The PDK used here is IHP SG13G2 with a modified .lib file: the timing, capacitance and power values were changed, while the .lef, .gds and wire RC files are unchanged. All results below are for the modified .lib, and differ from what the original PDK gives.

**src/rtl/pipe_hazard_ctrl.sv**
```systemverilog
// Stall/flush sequencer for the 5-stage pipeline.
// Resolves load-use, MUL/DIV occupancy and data-memory wait hazards.
module pipe_hazard_ctrl #(
  parameter int REG_W      = 5,
  parameter int MULDIV_LAT = 4,
  parameter int CNT_W      = 32
) (
  input  logic             Clk,
  input  logic             Reset,
  input  logic [REG_W-1:0] id_rs,
  input  logic [REG_W-1:0] id_rt,
  input  logic             id_uses_rs,
  input  logic             id_uses_rt,
  input  logic             ex_mem_read,
  input  logic [REG_W-1:0] ex_rd,
  input  logic             ex_is_muldiv,
  input  logic             id_branch_taken,
  input  logic             dmem_req,
  input  logic             dmem_ready,
  output logic             stall_pc,
  output logic             stall_ifid,
  output logic             stall_idex,
  output logic             stall_exmem,
  output logic             stall_memwb,
  output logic             bubble_idex,
  output logic             bubble_exmem,
  output logic             flush_ifid,
  output logic             muldiv_busy,
  output logic [CNT_W-1:0] stall_cycles
);

  localparam int MC_W = $clog2(MULDIV_LAT);
  localparam logic [MC_W-1:0] MC_INIT =
    MC_W'(MULDIV_LAT - 2);

  typedef enum logic [1:0] {
    RUN,
    MULDIV,
    MEMWAIT
  } state_t;

  state_t          state;
  state_t          state_nx;
  logic            saved_md;
  logic            saved_nx;
  logic [MC_W-1:0] mcnt;
  logic [MC_W-1:0] mcnt_nx;

  logic memstall;
  logic load_use;
  logic rs_hit;
  logic rt_hit;
  logic eff_md;
  logic mcnt_zero;
  logic md_hold;
  logic lu_hold;
  logic sel_mem;
  logic sel_md_run;
  logic sel_md_last;
  logic sel_md_start;
  logic sel_idle;
  logic spc;
  logic sid;

  assign memstall  = dmem_req & ~dmem_ready;
  assign mcnt_zero = (mcnt == '0);

  // Leaving MEMWAIT behaves as the saved state in the release cycle.
  assign eff_md = (state == MULDIV)
                | ((state == MEMWAIT) & saved_md);

  assign rs_hit = id_uses_rs & (id_rs == ex_rd);
  assign rt_hit = id_uses_rt & (id_rt == ex_rd);

  assign load_use = ex_mem_read
                  & (ex_rd != '0)
                  & (rs_hit | rt_hit);

  assign sel_mem      = memstall;
  assign sel_md_run   = ~memstall & eff_md & ~mcnt_zero;
  assign sel_md_last  = ~memstall & eff_md & mcnt_zero;
  assign sel_md_start = ~memstall & ~eff_md & ex_is_muldiv;
  assign sel_idle     = ~memstall & ~eff_md & ~ex_is_muldiv;

  always_comb begin
    state_nx = state;
    saved_nx = saved_md;
    mcnt_nx  = mcnt;
    md_hold  = 1'b0;
    lu_hold  = 1'b0;
    unique case (1'b1)
      sel_mem: begin
        state_nx = MEMWAIT;
        if (state != MEMWAIT) begin
          saved_nx = (state == MULDIV);
        end
      end
      sel_md_run: begin
        md_hold  = 1'b1;
        mcnt_nx  = mcnt - 1'b1;
        state_nx = MULDIV;
      end
      sel_md_last: begin
        lu_hold  = load_use;
        state_nx = RUN;
      end
      sel_md_start: begin
        md_hold  = 1'b1;
        mcnt_nx  = MC_INIT;
        state_nx = MULDIV;
      end
      sel_idle: begin
        lu_hold  = load_use;
        state_nx = RUN;
      end
      default: begin
        state_nx = RUN;
      end
    endcase
  end

  assign spc = memstall | md_hold | lu_hold;
  assign sid = memstall | md_hold;

  assign stall_pc     = Reset & spc;
  assign stall_ifid   = Reset & spc;
  assign stall_idex   = Reset & sid;
  assign stall_exmem  = Reset & memstall;
  assign stall_memwb  = Reset & memstall;
  assign bubble_idex  = Reset & lu_hold;
  assign bubble_exmem = Reset & md_hold;
  assign flush_ifid   = Reset & id_branch_taken & ~spc;
  assign muldiv_busy  = Reset & eff_md;

  always_ff @(posedge Clk or negedge Reset) begin
    if (!Reset) begin
      state    <= RUN;
      saved_md <= 1'b0;
      mcnt     <= '0;
    end else begin
      state    <= state_nx;
      saved_md <= saved_nx;
      mcnt     <= mcnt_nx;
    end
  end

  always_ff @(posedge Clk or negedge Reset) begin
    if (!Reset) begin
      stall_cycles <= '0;
    end else if (stall_pc) begin
      stall_cycles <= stall_cycles + 1'b1;
    end
  end

endmodule

```
**config.mk**
```make
export PLATFORM = ihp-sg13g2
export DESIGN_NAME = pipe_hazard_ctrl
export DESIGN_NICKNAME = d
export VERILOG_FILES = /design/src/rtl/pipe_hazard_ctrl.sv
export SDC_FILE = /design/constraint.sdc
export NUM_CORES = 1
export LEC_CHECK = 0
export BUFFER_PORTS_ARGS = -buffer_cell sg13g2_buf_2
export CAP_MARGIN = 20
export CORE_UTILIZATION = 45
export DETAILED_ROUTE_END_ITERATION = 10
export LIB_FILES = /design/modified/sg13g2_stdcell_typ_1p20V_25C.lib
export PLACE_DENSITY = 0.71
export SLEW_MARGIN = 20
export SYNTH_ARGS = -nofsm -noshare
export SYNTH_HDL_FRONTEND = slang
export SYNTH_SLANG_ARGS = --single-unit
```
**constraint.sdc**
```tcl
create_clock -name Clk -period 2.8 [get_ports Clk]
set_clock_uncertainty 0.05 [all_clocks]
set_input_delay 0.42 -clock Clk [delete_from_list [all_inputs] [get_ports Clk]]
set_output_delay 0.42 -clock Clk [all_outputs]
set_load 0.05 [all_outputs]
```
**ihp-sg13g2_excerpts/config.mk**
```make
# Some lines of ihp-sg13g2/config.mk
# The design's config.mk overrides what is set with ?=.
export DONT_USE_CELLS += \
sg13g2_lgcp_1 \
sg13g2_sighold \
sg13g2_slgcp_1 \
sg13g2_dfrbp_2
export CORE_MARGIN ?= 17.5
export PLACE_DENSITY ?= 0.65
export MIN_ROUTING_LAYER    ?= Metal2
export MAX_ROUTING_LAYER    ?= Metal5
```
**ihp-sg13g2_excerpts/tech.lef**
```lef
# Some lines of ihp-sg13g2/lef/sg13g2_tech.lef
LAYER Metal2
  TYPE ROUTING ;
  DIRECTION VERTICAL ;
  PITCH 0.48 ;
  WIDTH 0.20 ;
END Metal2
LAYER Metal3
  TYPE ROUTING ;
  DIRECTION HORIZONTAL ;
  PITCH 0.42 ;
  WIDTH 0.20 ;
END Metal3
LAYER Metal4
  TYPE ROUTING ;
  DIRECTION VERTICAL ;
  PITCH 0.48 ;
  WIDTH 0.20 ;
END Metal4
LAYER Metal5
  TYPE ROUTING ;
  DIRECTION HORIZONTAL ;
  PITCH 0.42 ;
  WIDTH 0.20 ;
END Metal5
# Some lines of ihp-sg13g2/lef/sg13g2_stdcell.lef
SITE CoreSite
  CLASS CORE ;
  SIZE 0.48 BY 3.78 ;
END CoreSite
```
**ihp-sg13g2_excerpts/setRC.tcl**
```tcl
# Some lines of ihp-sg13g2/setRC.tcl
# Resistance in kohm and capacitance in pF, per um of wire. Final timing uses extracted values instead.
set_layer_rc -layer Metal2 -resistance 2.53519E-03 -capacitance 1.69121E-04
set_layer_rc -layer Metal3 -resistance 1.54329E-03 -capacitance 1.82832E-04
set_layer_rc -layer Metal4 -resistance 6.31424E-04 -capacitance 1.66454E-04
set_layer_rc -layer Metal5 -resistance 6.84051E-04 -capacitance 8.57431E-05
set_wire_rc -signal -resistance 2.07259E-03 -capacitance 1.73072E-04
set_wire_rc -clock -resistance 2.48603E-03 -capacitance 1.44812E-04
```
**ihp-sg13g2_excerpts/modified/cells.lib**
```liberty
/* modified .lib: these are not the original PDK's values */
/* An excerpt, not the whole library; the values are the modified ones that the flow read. It holds,
   for a selection of cell families, the type with the most total area after synthesis (run 1). It
   also covers part of the worst setup path after synthesis (run 1). Delay tables are given for some
   arcs of that path, cut to the rows and columns near its slews and loads. Of an arc's conditions,
   only those that set its delay on the path are kept. Further tables are examples, with their first
   few index points only. Other cells, attributes and tables are omitted. */
/* /design/modified/sg13g2_stdcell_typ_1p20V_25C.lib (modified) */
library (sg13g2_stdcell_typ_1p20V_25C) {
  delay_model : table_lookup;
  capacitive_load_unit (1,pf);
  leakage_power_unit : "1pW";
  time_unit : "1ns";
  voltage_unit : "1V";
  nom_voltage : 1.2;
  power_lut_template (POWER_7x7ds1) {
    variable_1 : input_transition_time;
    variable_2 : total_output_net_capacitance;
  }
  lu_table_template (TIMING_DELAY_7x7ds1) {
    variable_1 : input_net_transition;
    variable_2 : total_output_net_capacitance;
  }
  power_lut_template (passive_POWER_7x1ds1) {
    variable_1 : input_transition_time;
  }
  cell (sg13g2_a21oi_2) {
    area : 14.5152;
    cell_leakage_power : 105.315;
    pin (Y) {
      direction : "output";
      function : "!((A1*A2)+B1)";
      max_capacitance : 0.6;
    }
    pin (A1) {
      direction : "input";
      capacitance : 0.00627808;
    }
    pin (A2) {
      direction : "input";
      capacitance : 0.0065667;
    }
    pin (B1) {
      direction : "input";
      capacitance : 0.00609132;
    }
  }
  cell (sg13g2_a22oi_1) {
    area : 10.8486;
    pin (Y) {
      direction : "output";
      function : "!((A1*A2)+(B1*B2))";
      max_capacitance : 0.3;
      timing () {
        related_pin : "A1";
        timing_sense : negative_unate;
        timing_type : combinational;
        when : "(A2 * B1)";
        cell_fall (TIMING_DELAY_7x7ds1) {
          index_1 ("0.0966, 0.174, 0.3294");
          index_2 ("0.001, 0.0234, 0.039");
          values ( \
            "0.111847, 0.267112, 0.36207", \
            "0.141806, 0.322105, 0.421843", \
            "0.183991, 0.409861, 0.525688" \
          );
        }
      }
    }
    pin (A1) {
      direction : "input";
      capacitance : 0.0033519;
    }
    pin (A2) {
      direction : "input";
      capacitance : 0.00334335;
    }
    pin (B1) {
      direction : "input";
      capacitance : 0.0032809;
    }
    pin (B2) {
      direction : "input";
      capacitance : 0.00325662;
    }
  }
  cell (sg13g2_and2_1) {
    area : 9.072;
    cell_leakage_power : 101.831;
    pin (X) {
      direction : "output";
      function : "(A*B)";
      max_capacitance : 0.3;
      timing () {
        related_pin : "B";
        timing_sense : positive_unate;
        timing_type : combinational;
        cell_rise (TIMING_DELAY_7x7ds1) {
          index_1 ("0.0966, 0.174");
          index_2 ("0.0234, 0.039, 0.0648");
          values ( \
            "0.281119, 0.352698, 0.470196", \
            "0.317652, 0.389325, 0.507037" \
          );
        }
      }
    }
    pin (A) {
      direction : "input";
      capacitance : 0.00305107;
    }
    pin (B) {
      direction : "input";
      capacitance : 0.00304334;
    }
  }
  cell (sg13g2_buf_1) {
    area : 7.2576;
    pin (X) {
      direction : "output";
      function : "A";
      max_capacitance : 0.3;
      timing () {
        related_pin : "A";
        timing_sense : positive_unate;
        timing_type : combinational;
        cell_rise (TIMING_DELAY_7x7ds1) {
          index_1 ("0.0186, 0.0966, 0.174, 0.3294, 0.6408");
          index_2 ("0.0234, 0.039, 0.0648");
          values ( \
            "0.138378, 0.190669, 0.276983", \
            "0.179074, 0.23145, 0.317628", \
            "0.204935, 0.257212, 0.343535", \
            "0.243245, 0.295423, 0.381356", \
            "0.29881, 0.35054, 0.436364" \
          );
        }
      }
    }
    pin (A) {
      direction : "input";
      capacitance : 0.00321401;
    }
  }
  cell (sg13g2_buf_4) {
    area : 14.5152;
    cell_leakage_power : 212.533;
    pin (X) {
      direction : "output";
      function : "A";
      max_capacitance : 1.2;
    }
    pin (A) {
      direction : "input";
      capacitance : 0.00525705;
    }
  }
  cell (sg13g2_dfrbpq_1) {
    area : 48.9888;
    cell_leakage_power : 234.837;
    pin (Q) {
      direction : "output";
      function : "IQ";
      max_capacitance : 0.3;
      timing () {
        related_pin : "CLK";
        timing_sense : non_unate;
        timing_type : rising_edge;
        cell_rise (TIMING_DELAY_7x7ds1) {
          index_1 ("0.0186, 0.0966, 0.174");
          index_2 ("0.001, 0.0234");
          values ( \
            "0.237594, 0.336765", \
            "0.294702, 0.394747", \
            "0.333719, 0.43358" \
          );
        }
      }
    }
    pin (CLK) {
      direction : "input";
      capacitance : 0.0034621;
      internal_power () {
        rise_power (passive_POWER_7x1ds1) {
          index_1 ("0.0186, 0.0966, 0.174");
          values ( \
            "0.00839557, 0.00810198, 0.00812204" \
          );
        }
      }
    }
    pin (D) {
      direction : "input";
      capacitance : 0.00177452;
    }
    pin (RESET_B) {
      direction : "input";
      capacitance : 0.00635832;
    }
    ff (IQ,IQN) {
      clear : "RESET_B'";
      clocked_on : "CLK";
      next_state : "D";
    }
  }
  cell (sg13g2_inv_1) {
    area : 5.4432;
    cell_leakage_power : 53.5527;
    pin (Y) {
      direction : "output";
      function : "!(A)";
      max_capacitance : 0.3;
      timing () {
        related_pin : "A";
        timing_sense : negative_unate;
        timing_type : combinational;
        cell_rise (TIMING_DELAY_7x7ds1) {
          index_1 ("0.0186, 0.0966, 0.174");
          index_2 ("0.001, 0.0234, 0.039");
          values ( \
            "0.0207703, 0.0857459, 0.129418", \
            "0.0402317, 0.128653, 0.174065", \
            "0.0499539, 0.16264, 0.213349" \
          );
        }
      }
    }
    pin (A) {
      direction : "input";
      capacitance : 0.00398576;
    }
  }
  cell (sg13g2_nand4_1) {
    area : 10.8864;
    cell_leakage_power : 44.8702;
    pin (Y) {
      direction : "output";
      function : "!(A*B*C*D)";
      max_capacitance : 0.3;
      timing () {
        related_pin : "A";
        timing_sense : negative_unate;
        timing_type : combinational;
        cell_rise (TIMING_DELAY_7x7ds1) {
          index_1 ("0.0186, 0.0966, 0.174");
          index_2 ("0.001, 0.0234");
          values ( \
            "0.0367934, 0.122516", \
            "0.0709092, 0.180897", \
            "0.0878467, 0.227453" \
          );
        }
      }
      internal_power () {
        related_pin : "D";
        rise_power (POWER_7x7ds1) {
          index_1 ("0.0186, 0.0966, 0.174");
          index_2 ("0.001, 0.0234, 0.039");
          values ( \
            "0.00319093, 0.00313967, 0.00313602", \
            "0.00291449, 0.00302593, 0.00295621", \
            "0.00294543, 0.00294983, 0.00298444" \
          );
        }
      }
    }
    pin (A) {
      direction : "input";
      capacitance : 0.00401944;
    }
    pin (B) {
      direction : "input";
      capacitance : 0.00421448;
    }
    pin (C) {
      direction : "input";
      capacitance : 0.0042407;
    }
    pin (D) {
      direction : "input";
      capacitance : 0.00419908;
    }
  }
  cell (sg13g2_nor2_1) {
    area : 7.2576;
    cell_leakage_power : 44.7787;
    pin (Y) {
      direction : "output";
      function : "!(A+B)";
      max_capacitance : 0.3;
    }
    pin (A) {
      direction : "input";
      capacitance : 0.00316231;
    }
    pin (B) {
      direction : "input";
      capacitance : 0.00303582;
    }
  }
  cell (sg13g2_nor4_1) {
    area : 10.8864;
    pin (Y) {
      direction : "output";
      function : "!(A+B+C+D)";
      max_capacitance : 0.3;
      timing () {
        related_pin : "A";
        timing_sense : negative_unate;
        timing_type : combinational;
        cell_rise (TIMING_DELAY_7x7ds1) {
          index_1 ("0.0186, 0.0966");
          index_2 ("0.001, 0.0234");
          values ( \
            "0.149472, 0.493557", \
            "0.182098, 0.527188" \
          );
        }
      }
    }
    pin (A) {
      direction : "input";
      capacitance : 0.00310622;
    }
    pin (B) {
      direction : "input";
      capacitance : 0.00312312;
    }
    pin (C) {
      direction : "input";
      capacitance : 0.00309122;
    }
    pin (D) {
      direction : "input";
      capacitance : 0.00294589;
    }
  }
  cell (sg13g2_o21ai_1) {
    area : 9.072;
    cell_leakage_power : 116.509;
    pin (Y) {
      direction : "output";
      function : "!((A1+A2)*B1)";
      max_capacitance : 0.3;
      timing () {
        related_pin : "A2";
        timing_sense : negative_unate;
        timing_type : combinational;
        cell_rise (TIMING_DELAY_7x7ds1) {
          index_1 ("0.0186, 0.0966, 0.174");
          index_2 ("0.001, 0.0234, 0.039");
          values ( \
            "0.0584838, 0.216364, 0.323736", \
            "0.0878974, 0.251992, 0.359716", \
            "0.108542, 0.286795, 0.394957" \
          );
        }
      }
    }
    pin (A1) {
      direction : "input";
      capacitance : 0.00360756;
    }
    pin (A2) {
      direction : "input";
      capacitance : 0.00357444;
    }
    pin (B1) {
      direction : "input";
      capacitance : 0.0034343;
    }
  }
  cell (sg13g2_or4_1) {
    area : 14.5152;
    cell_leakage_power : 107.975;
    pin (X) {
      direction : "output";
      function : "(A+B+C+D)";
      max_capacitance : 0.3;
      timing () {
        related_pin : "A";
        timing_sense : positive_unate;
        timing_type : combinational;
        cell_rise (TIMING_DELAY_7x7ds1) {
          index_1 ("0.0186, 0.0966");
          index_2 ("0.001, 0.0234");
          values ( \
            "0.095921, 0.194811", \
            "0.157095, 0.255768" \
          );
        }
      }
    }
    pin (A) {
      direction : "input";
      capacitance : 0.00245846;
    }
    pin (B) {
      direction : "input";
      capacitance : 0.00237229;
    }
    pin (C) {
      direction : "input";
      capacitance : 0.00234117;
    }
    pin (D) {
      direction : "input";
      capacitance : 0.00226318;
    }
  }
  cell (sg13g2_xnor2_1) {
    area : 14.5152;
    cell_leakage_power : 122.703;
    pin (Y) {
      direction : "output";
      function : "!(A^B)";
      max_capacitance : 0.3;
      internal_power () {
        related_pin : "B";
        rise_power (POWER_7x7ds1) {
          index_1 ("0.0186, 0.0966, 0.174");
          index_2 ("0.001, 0.0234");
          values ( \
            "0.00684101, 0.00681258", \
            "0.00655102, 0.0066866", \
            "0.00655582, 0.00669859" \
          );
        }
      }
    }
    pin (A) {
      direction : "input";
      capacitance : 0.00697102;
    }
    pin (B) {
      direction : "input";
      capacitance : 0.0063095;
    }
  }
  cell (sg13g2_xor2_1) {
    area : 14.5152;
    pin (X) {
      direction : "output";
      function : "(A^B)";
      max_capacitance : 0.3;
      timing () {
        related_pin : "A";
        timing_sense : positive_unate;
        timing_type : combinational;
        when : "!B";
        cell_fall (TIMING_DELAY_7x7ds1) {
          index_1 ("0.0186, 0.0966");
          index_2 ("0.001, 0.0234");
          values ( \
            "0.104312, 0.177536", \
            "0.138733, 0.213164" \
          );
        }
      }
    }
    pin (A) {
      direction : "input";
      capacitance : 0.00712413;
    }
    pin (B) {
      direction : "input";
      capacitance : 0.00636816;
    }
  }
}
```
The following results are with the modified .lib, not the original.
==> Cells and area after synthesis (run 1), for the excerpt's cell types <==
{ "synth_cell_usage": {"columns": ["cell_type", "n", "area_um2"], "rows": [
  ["dfrbpq_1", 37, 1812.6],
  ["xnor2_1", 26, 377.4],
  ["xor2_1", 16, 232.2],
  ["nand4_1", 18, 196.0],
  ["and2_1", 16, 145.2],
  ["a21oi_2", 6, 87.1],
  ["o21ai_1", 8, 72.6],
  ["buf_4", 3, 43.5],
  ["buf_1", 5, 36.3],
  ["inv_1", 4, 21.8],
  ["nor2_1", 3, 21.8],
  ["nor4_1", 2, 21.8],
  ["a22oi_1", 2, 21.7],
  ["or4_1", 1, 14.5],
  ["types not in the excerpt (14)", 43, 422.8],
  ["all cells", 190, 3527.1]
]} }

==> Cell delays on the worst setup path before layout (run 1) <==
OpenSTA, ideal clock, no wires.
{ "synth_launch": {"path_type": "input -> output", "input_arrival_ns": 0.4200} }
{ "synth_path_arcs": {"columns": ["cell_type", "pins", "edge_in_out", "in_slew_ns", "output_load_pF", "cell_delay_ns"], "rows": [
  ["xor2_1", "A to X", "fall to fall", 0.0000, 0.0031, 0.1031],
  ["nor4_1", "A to Y", "fall to rise", 0.0447, 0.0033, 0.1962],
  ["a22oi_1", "A1 to Y", "rise to fall", 0.1555, 0.0123, 0.2223],
  ["o21ai_1", "A2 to Y", "fall to rise", 0.1698, 0.0033, 0.1253],
  ["buf_1", "A to X", "rise to rise", 0.0922, 0.0282, 0.1928],
  ["and2_1", "B to X", "rise to rise", 0.1478, 0.0597, 0.4714],
  ["buf_1", "A to X", "rise to rise", 0.4116, 0.0500, 0.3466]
]} }
{ "synth_path_end": {"arrival_ns": 2.0776, "required_ns": 2.3300, "slack_ns": 0.2524} }

The following results are with the modified .lib, not the original.
==> results.yml, run 1 <==
grt:
  antenna_found_initial: 0
  grt_use_total_pct: 6.39
  grt-ovfl-total: 0
  grt_first_pass_wirelength_um: 10700
  grt_max_degree: 9
  grt_pass1_vias: 1641
pwr:
  peakVddDrop_mv: 4.60
  power_density_mw_per_mm2: 290
  power_leakage_nw: 117
run_status:
  status: "finished clean"
logic_synthesis:
  synth_top_area_cell: "dfrbpq_1"
  synth_most_common_cell: "dfrbpq_1"
  ys_warn_count: 1
  syn_inst: 190
  synthFlopType: "dfrbpq_1"
  netlist_top_cells_area: "dfrbpq_1, xnor2_1, xor2_1, nand4_1, and2_1"
  yosys-top-cells-count: "dfrbpq_1, xnor2_1, nand4_1, and2_1, xor2_1"
  yosysTopAreaCellShare_pct: 51.4
  postSynthAreaPerCell_um2: 18.6
  ys_seq_area_share_pct: 51.4
  ys_seq_elements: 37
  netlist_area_mm2: 0.00353
  ys_types: 28
  syn_nets: 214
worst_setup_path:
  startpoint_type: "flop"
  reg2regPathDepth: 6
  r2r-end: "stall_cycles[26]$_DFFE_PN0P_"
  cp-end-kind: "flop"
  r2r_slack_ns: 0.33
  endpoint: "stall_cycles[26]$_DFFE_PN0P_"
  cp.arrival_ns: 2.52
  crit_type: "flop to flop"
  cp_max_fo: 7
  cp-startpoint: "stall_cycles[12]$_DFFE_PN0P_"
  crit_required_ns: 2.85
  r2r_start: "stall_cycles[12]$_DFFE_PN0P_"
detailed_routing:
  antenna_left: 0
  vias: 1590
  firstDrtPassIters: 4
  routed-wl-metal3_um: 2850
  vias_per_cell: 5.82
  wl_um: 6780
  drt-metal2-wl_um: 3830
  wl_per_cell_um: 24.8
  route.metal4.wl_um: 100
  drc: 0
  drt_iter0_markers: 73
final_layout:
  final_cells: 273
  synthToLayoutAreaGrowth_pct: 21.7
  fillers: 434
  num-nets-final: 296
  final_cell_area_mm2: 0.00429
  multi_input_area_mm2: 0.00159
  num_antenna_cells: 0
  regArea_mm2: 0.00181
  layout-drive-gt1-share_pct: 30.8
cts:
  hold_buffers: 0
  cts_tree: "done"
  cts_root_buffer: "buf_4"
  cts.sinks: 37
  htreeDepth: 3
  cts_made_buffers: 9
  clockBufferDepth: 2
  clkTransAtPathRegs_ns: 0.05
  insertion_delay_ns: 0.30
placement:
  post-place-ws_ns: 0.305
  io_buffers: 64
  dp_cells: 259
  dp_hpwl_um: 5540
  placed_cell_area_mm2: 0.00412
  globalplace.congestion: 0.502
hold_path:
  hold_path.class: "input pin to flop"
  hold_depth: 3
sta:
  clock.fmax_ghz: 0.404
  finalSetupViolCount: 0
  fin_ws_ns: 0.327
  slew_headroom_pct: 87.8
  grt_setup_unrepaired: "no"
  tns_ns: 0
  drv_fanout: 0
  min_period_ns: 2.47
  final_max_slew_viol_count: 0
  hold_viol_final: 0
  post-route-period-util_pct: 88.3
  worst_pin_slew_ns: 0.305
floorplan:
  fp.dieH_um: 124
  nWellTaps: 0
  num_io_pins: 65
  start_util_pct: 46.2
  core_region_area_mm2: 0.00764
  rows: 23
  fp.dieW_um: 124
  dieArea_mm2: 0.0153
job:
  drv_cap: 0
## repair_timing
action | 4_1_cts | 5_1_grt
gates resized for setup | 0 | 0
setup buffers | 0 | 2
endpoints found under the hold margin | 0 | 0
setup endpoints to repair | 0 | 3
## placed cells by master, fill, tap and decap left out, types with 2 or more instances in the layout
cell / n
a22oi_1: 2
nor2_1: 3
buf_4: 9
and2_1: 16
nor3_1: 2
nor2b_1: 2
dfrbpq_1: 37
and3_1: 3
buf_1: 17
nor4_1: 2
nand4_1: 18
inv_1: 4
xnor2_1: 26
nand2_1: 11
buf_2: 68
a21oi_2: 6
a21oi_1: 2
nand3_1: 10
o21ai_1: 8
xor2_1: 16
and4_1: 4
## worst min path at each step
stage / startpoint / to / slack (ns)
2_1_floorplan: saved_md$_DFFE_PN0P_ / saved_md$_DFFE_PN0P_ / 0.34
3_3_place_gp: stall_cycles[31]$_DFFE_PN0P_ / stall_cycles[31]$_DFFE_PN0P_ / 0.36
3_5_place_dp: stall_cycles[31]$_DFFE_PN0P_ / stall_cycles[31]$_DFFE_PN0P_ / 0.37
4_1_cts: ex_is_muldiv / mcnt[1]$_DFFE_PN0P_ / 0.37
5_1_grt: ex_is_muldiv / mcnt[1]$_DFFE_PN0P_ / 0.37
6_report: ex_is_muldiv / mcnt[1]$_DFFE_PN0P_ / 0.38
## metal layers
layer / vias to the layer above / share of wire [%] / global-route usage, %
Metal1: 858 / - / -
Metal2: 703 / 57 / 16.9
Metal3: 29 / 42 / 9.64
Metal4: 0 / 1.5 / 0
Metal5: - / 0 / 0
## state kept, by name (all words and copies together), names as in the netlist
register      cells
saved_md          1
state             2
stall_cycles     32
mcnt              2
## through the flow
stage	total power, mW	hold WS, ns	utilization, %
final	1.25	0.382	56.2
after floorplan	0.844	0.340	-
after global placement	0.941	0.363	53.9
after detailed placement	0.948	0.373	53.9
after CTS	1.25	0.372	56.0
after global routing	1.31	0.371	56.2
## cell type report
| type | count | share of cell area [%] |
|---|---|---|
| flip-flops and latches | 37 | 42.2 |
| clock buffers | 12 | 3.68 |
| inverters | 4 | 0.507 |
| repair buffers | 82 | 16.6 |
| multi-input cells | 138 | 37.0 |
## power breakdown
part / switching, mW / internal (mW) / total [mW]
Combinational: 0.194 / 0.0970 / 0.291
Clock: 0.142 / 0.163 / 0.305
Sequential: 0.0463 / 0.604 / 0.650
Total: 0.382 / 0.863 / 1.25
## cell families after synthesis
kind of cell	after synthesis	share of synthesized area, %
flip-flops	37	51.4
AO/OA/AOI/OAI	19	6.07
XOR/XNOR	42	17.3
AND/OR/NAND/NOR	77	21.6
buffers and inverters	15	3.65
## critical path: stages (launching register included)
cell and delay [ns]:
dfrbpq_1 0.39, and4_2 0.42, and4_1 0.39, nand4_1 0.24, or3_1 0.44, a21oi_2 0.17, xor2_1 0.16
Note: power is estimated with default switching activity, not from simulation.
==> run 2, diff against run 1 <==
--- a/config.mk
+++ b/config.mk
@@ -5,6 +5,7 @@
 export SDC_FILE = /design/constraint.sdc
 export NUM_CORES = 1
 export LEC_CHECK = 0
+export ABC_AREA = 1
 export BUFFER_PORTS_ARGS = -buffer_cell sg13g2_buf_2
 export CAP_MARGIN = 20
 export CORE_UTILIZATION = 45
==> constraint.sdc (replaced) <==
create_clock -name Clk -period 2.4 [get_ports Clk]
set_clock_uncertainty 0.05 [all_clocks]
set_input_delay 0.36 -clock Clk [delete_from_list [all_inputs] [get_ports Clk]]
set_output_delay 0.36 -clock Clk [all_outputs]
set_load 0.05 [all_outputs]
The following results are with the modified .lib, not the original.
==> run 2 against run 1 <==
  * The run now ends with negative setup slack unresolved
  * Sequential share of layout area decreased by 7.3 points
  * Critical path depth increased by 11
  * Core utilization increased by 15 points
  * Highest routed layer unchanged
  * Setup slack got worse by 0.69 ns
  * Via count increased by 24%
  * Critical path type unchanged
  * Largest cell class unchanged
  * Critical endpoint is now stall_cycles[29]$_DFFE_PN0P_
  * Synthesized cell count increased by 18%
  * Fmax decreased by 10%
==> results.yml, run 2 <==
floorplan:
  num_io_pins: 65
  nWellTaps: 0
  fp.dieW_um: 123
  start_util_pct: 47.9
  rows: 22
  dieArea_mm2: 0.0152
  core_region_area_mm2: 0.00730
  fp.dieH_um: 123
logic_synthesis:
  synth_top_area_cell: "dfrbpq_1"
  yosys-top-cells-count: "dfrbpq_1, inv_1, nor2_1, nand2_1, xnor2_1"
  ys_seq_elements: 37
  ys_seq_area_share_pct: 51.8
  ys_types: 23
  ys_warn_count: 1
  yosysTopAreaCellShare_pct: 51.8
  netlist_top_cells_area: "dfrbpq_1, xnor2_1, nor2_1, inv_1, nand2_1"
  synthFlopType: "dfrbpq_1"
  syn_inst: 224
  postSynthAreaPerCell_um2: 15.6
  netlist_area_mm2: 0.00350
  syn_nets: 248
detailed_routing:
  routed-wl-metal3_um: 3330
  vias: 1974
  route.metal4.wl_um: 207
  firstDrtPassIters: 4
  antenna_left: 0
  wl_um: 8040
  drt_iter0_markers: 90
  drc: 0
  drt-metal2-wl_um: 4500
  wl_per_cell_um: 20.0
  highest-signal-layer: "Metal4"
  vias_per_cell: 4.92
grt:
  antenna_found_initial: 0
  grt_first_pass_wirelength_um: 12700
  grt_use_total_pct: 7.39
  grt_pass1_vias: 2113
  grt-ovfl-total: 0
  grt_max_degree: 9
sta:
  finalSetupViolCount: 12
  worst_pin_slew_ns: 0.363
  slew_headroom_pct: 85.5
  min_period_ns: 2.76
  grt_setup_unrepaired: "yes"
  drv_fanout: 0
  hold_slack_ns: 0.322
  tns_ns: -3.21
  fin_ws_ns: -0.361
  hold_viol_final: 0
  final_max_slew_viol_count: 0
  clock.fmax_ghz: 0.362
  post-route-period-util_pct: 115
worst_setup_path:
  cp-end-kind: "flop"
  cp-startpoint: "state[0]$_DFF_PN0_"
  cp_max_fo: 4
  r2r-end: "stall_cycles[29]$_DFFE_PN0P_"
  crit_type: "flop to flop"
  r2r_slack_ns: -0.36
  r2r_start: "state[0]$_DFF_PN0_"
  cp.arrival_ns: 2.83
  startpoint_type: "flop"
  crit_required_ns: 2.46
  reg2regPathDepth: 17
hold_path:
  min-delay-start: "dmem_ready"
  hold_path.class: "input pin to flop"
  hold_depth: 3
  holdPathEnd: "state[1]$_DFF_PN0_"
final_layout:
  reg.largest.list: "stall_cycles x32, mcnt x2, state x2"
  top_register: "stall_cycles"
  final_util_pct: 71.2
  final_common_cell: "buf_1"
  layout_common_cells: "buf_1, buf_2, inv_1, dfrbpq_1, nor2_1"
  largest_reg_flops: 32
  final_cell_area_mm2: 0.00520
  layout-drive-gt1-share_pct: 32.4
  num_antenna_cells: 0
  num-nets-final: 420
  synthToLayoutAreaGrowth_pct: 48.6
pwr:
  power_density_mw_per_mm2: 343
  p_total_mw: 1.78
  power_leakage_nw: 86.0
  peakVddDrop_mv: 4.70
job:
  drv_cap: 0
cts:
  clkTransAtPathRegs_ns: 0.05
  clockBufferDepth: 2
  cts_tree: "done"
  cts.sinks: 37
  htreeDepth: 3
  cts_made_buffers: 9
  cts_root_buffer: "buf_4"
  insertion_delay_ns: 0.31
placement:
  placed_cell_area_mm2: 0.00450
  globalplace.congestion: 0.491
  io_buffers: 64
  dp_hpwl_um: 5930
run_status:
  status: "finished, violations left"
  violations: "negative setup slack"
[run 2: power breakdown]
part	internal [mW]	total, mW	switching [mW]
registers	0.709	0.747	0.0371
logic	0.266	0.655	0.389
clock network	0.212	0.382	0.171
total	1.19	1.78	0.597
[run 2: logic make-up after synthesis]
family / Yosys count / share of synthesized area (%)
buffers and inverters: 39 / 6.17
AOI/OAI and AO/OA: 18 / 4.87
and+or+nand+nor: 103 / 26.0
xor gates and xnor gates: 27 / 11.2
DFF: 37 / 51.8
[run 2: final cells by class]
class	count	area, µm²
Clock buffer	16	187
Fill cell	359	2100
Multi-Input combinational cell	148	1610
Sequential cell	37	1820
Inverter	37	209
Timing Repair Buffer	163	1380
[run 2: per-layer routing]
layer	GRT usage, %	vias up
Metal1	-	1087
Metal2	18.4	855
Metal3	12.0	32
Metal4	0	0
Metal5	0	-
[run 2: timing repair]
item,4_1_cts,5_1_grt
cloned,0,0
setup endpoints to repair,12,24
setup buffers,45,30
pin swaps,8,14
hold buffers,0,0
gates resized for setup,13,27
[run 2: stage by stage]
stage          setup slack, ns  cells
2_1_floorplan           -0.937    224
3_3_place_gp            -0.327    337
3_5_place_dp            -0.338    337
4_1_cts                 -0.243    397
5_1_grt                 -0.581    401
6_report                -0.361    401
[run 2: critical path, cell delays in order, from the launching register on]
cell	delay, ns
dfrbpq_2	0.30
buf_2	0.10
nand2b_2	0.06
nor2b_2	0.17
nor2_2	0.09
nor3_2	0.16
nand2_2	0.13
nor3_2	0.14
o21ai_1	0.14
nor3_2	0.16
nand4_1	0.20
buf_2	0.17
nor3_2	0.12
nand3_1	0.13
buf_2	0.15
nor3_2	0.14
nor2_1	0.09
nor2_1	0.08
[run 2: worst max path at each step]
stage                                         to  slack [ns]  depth (start not counted)
floorplan           stall_cycles[30]$_DFFE_PN0P_       -0.94                         13
global placement    stall_cycles[30]$_DFFE_PN0P_       -0.33                         15
detailed placement  stall_cycles[20]$_DFFE_PN0P_       -0.34                         17
CTS                 stall_cycles[30]$_DFFE_PN0P_       -0.24                         14
global route                saved_md$_DFFE_PN0P_       -0.58                         25
finish              stall_cycles[29]$_DFFE_PN0P_       -0.36                         17
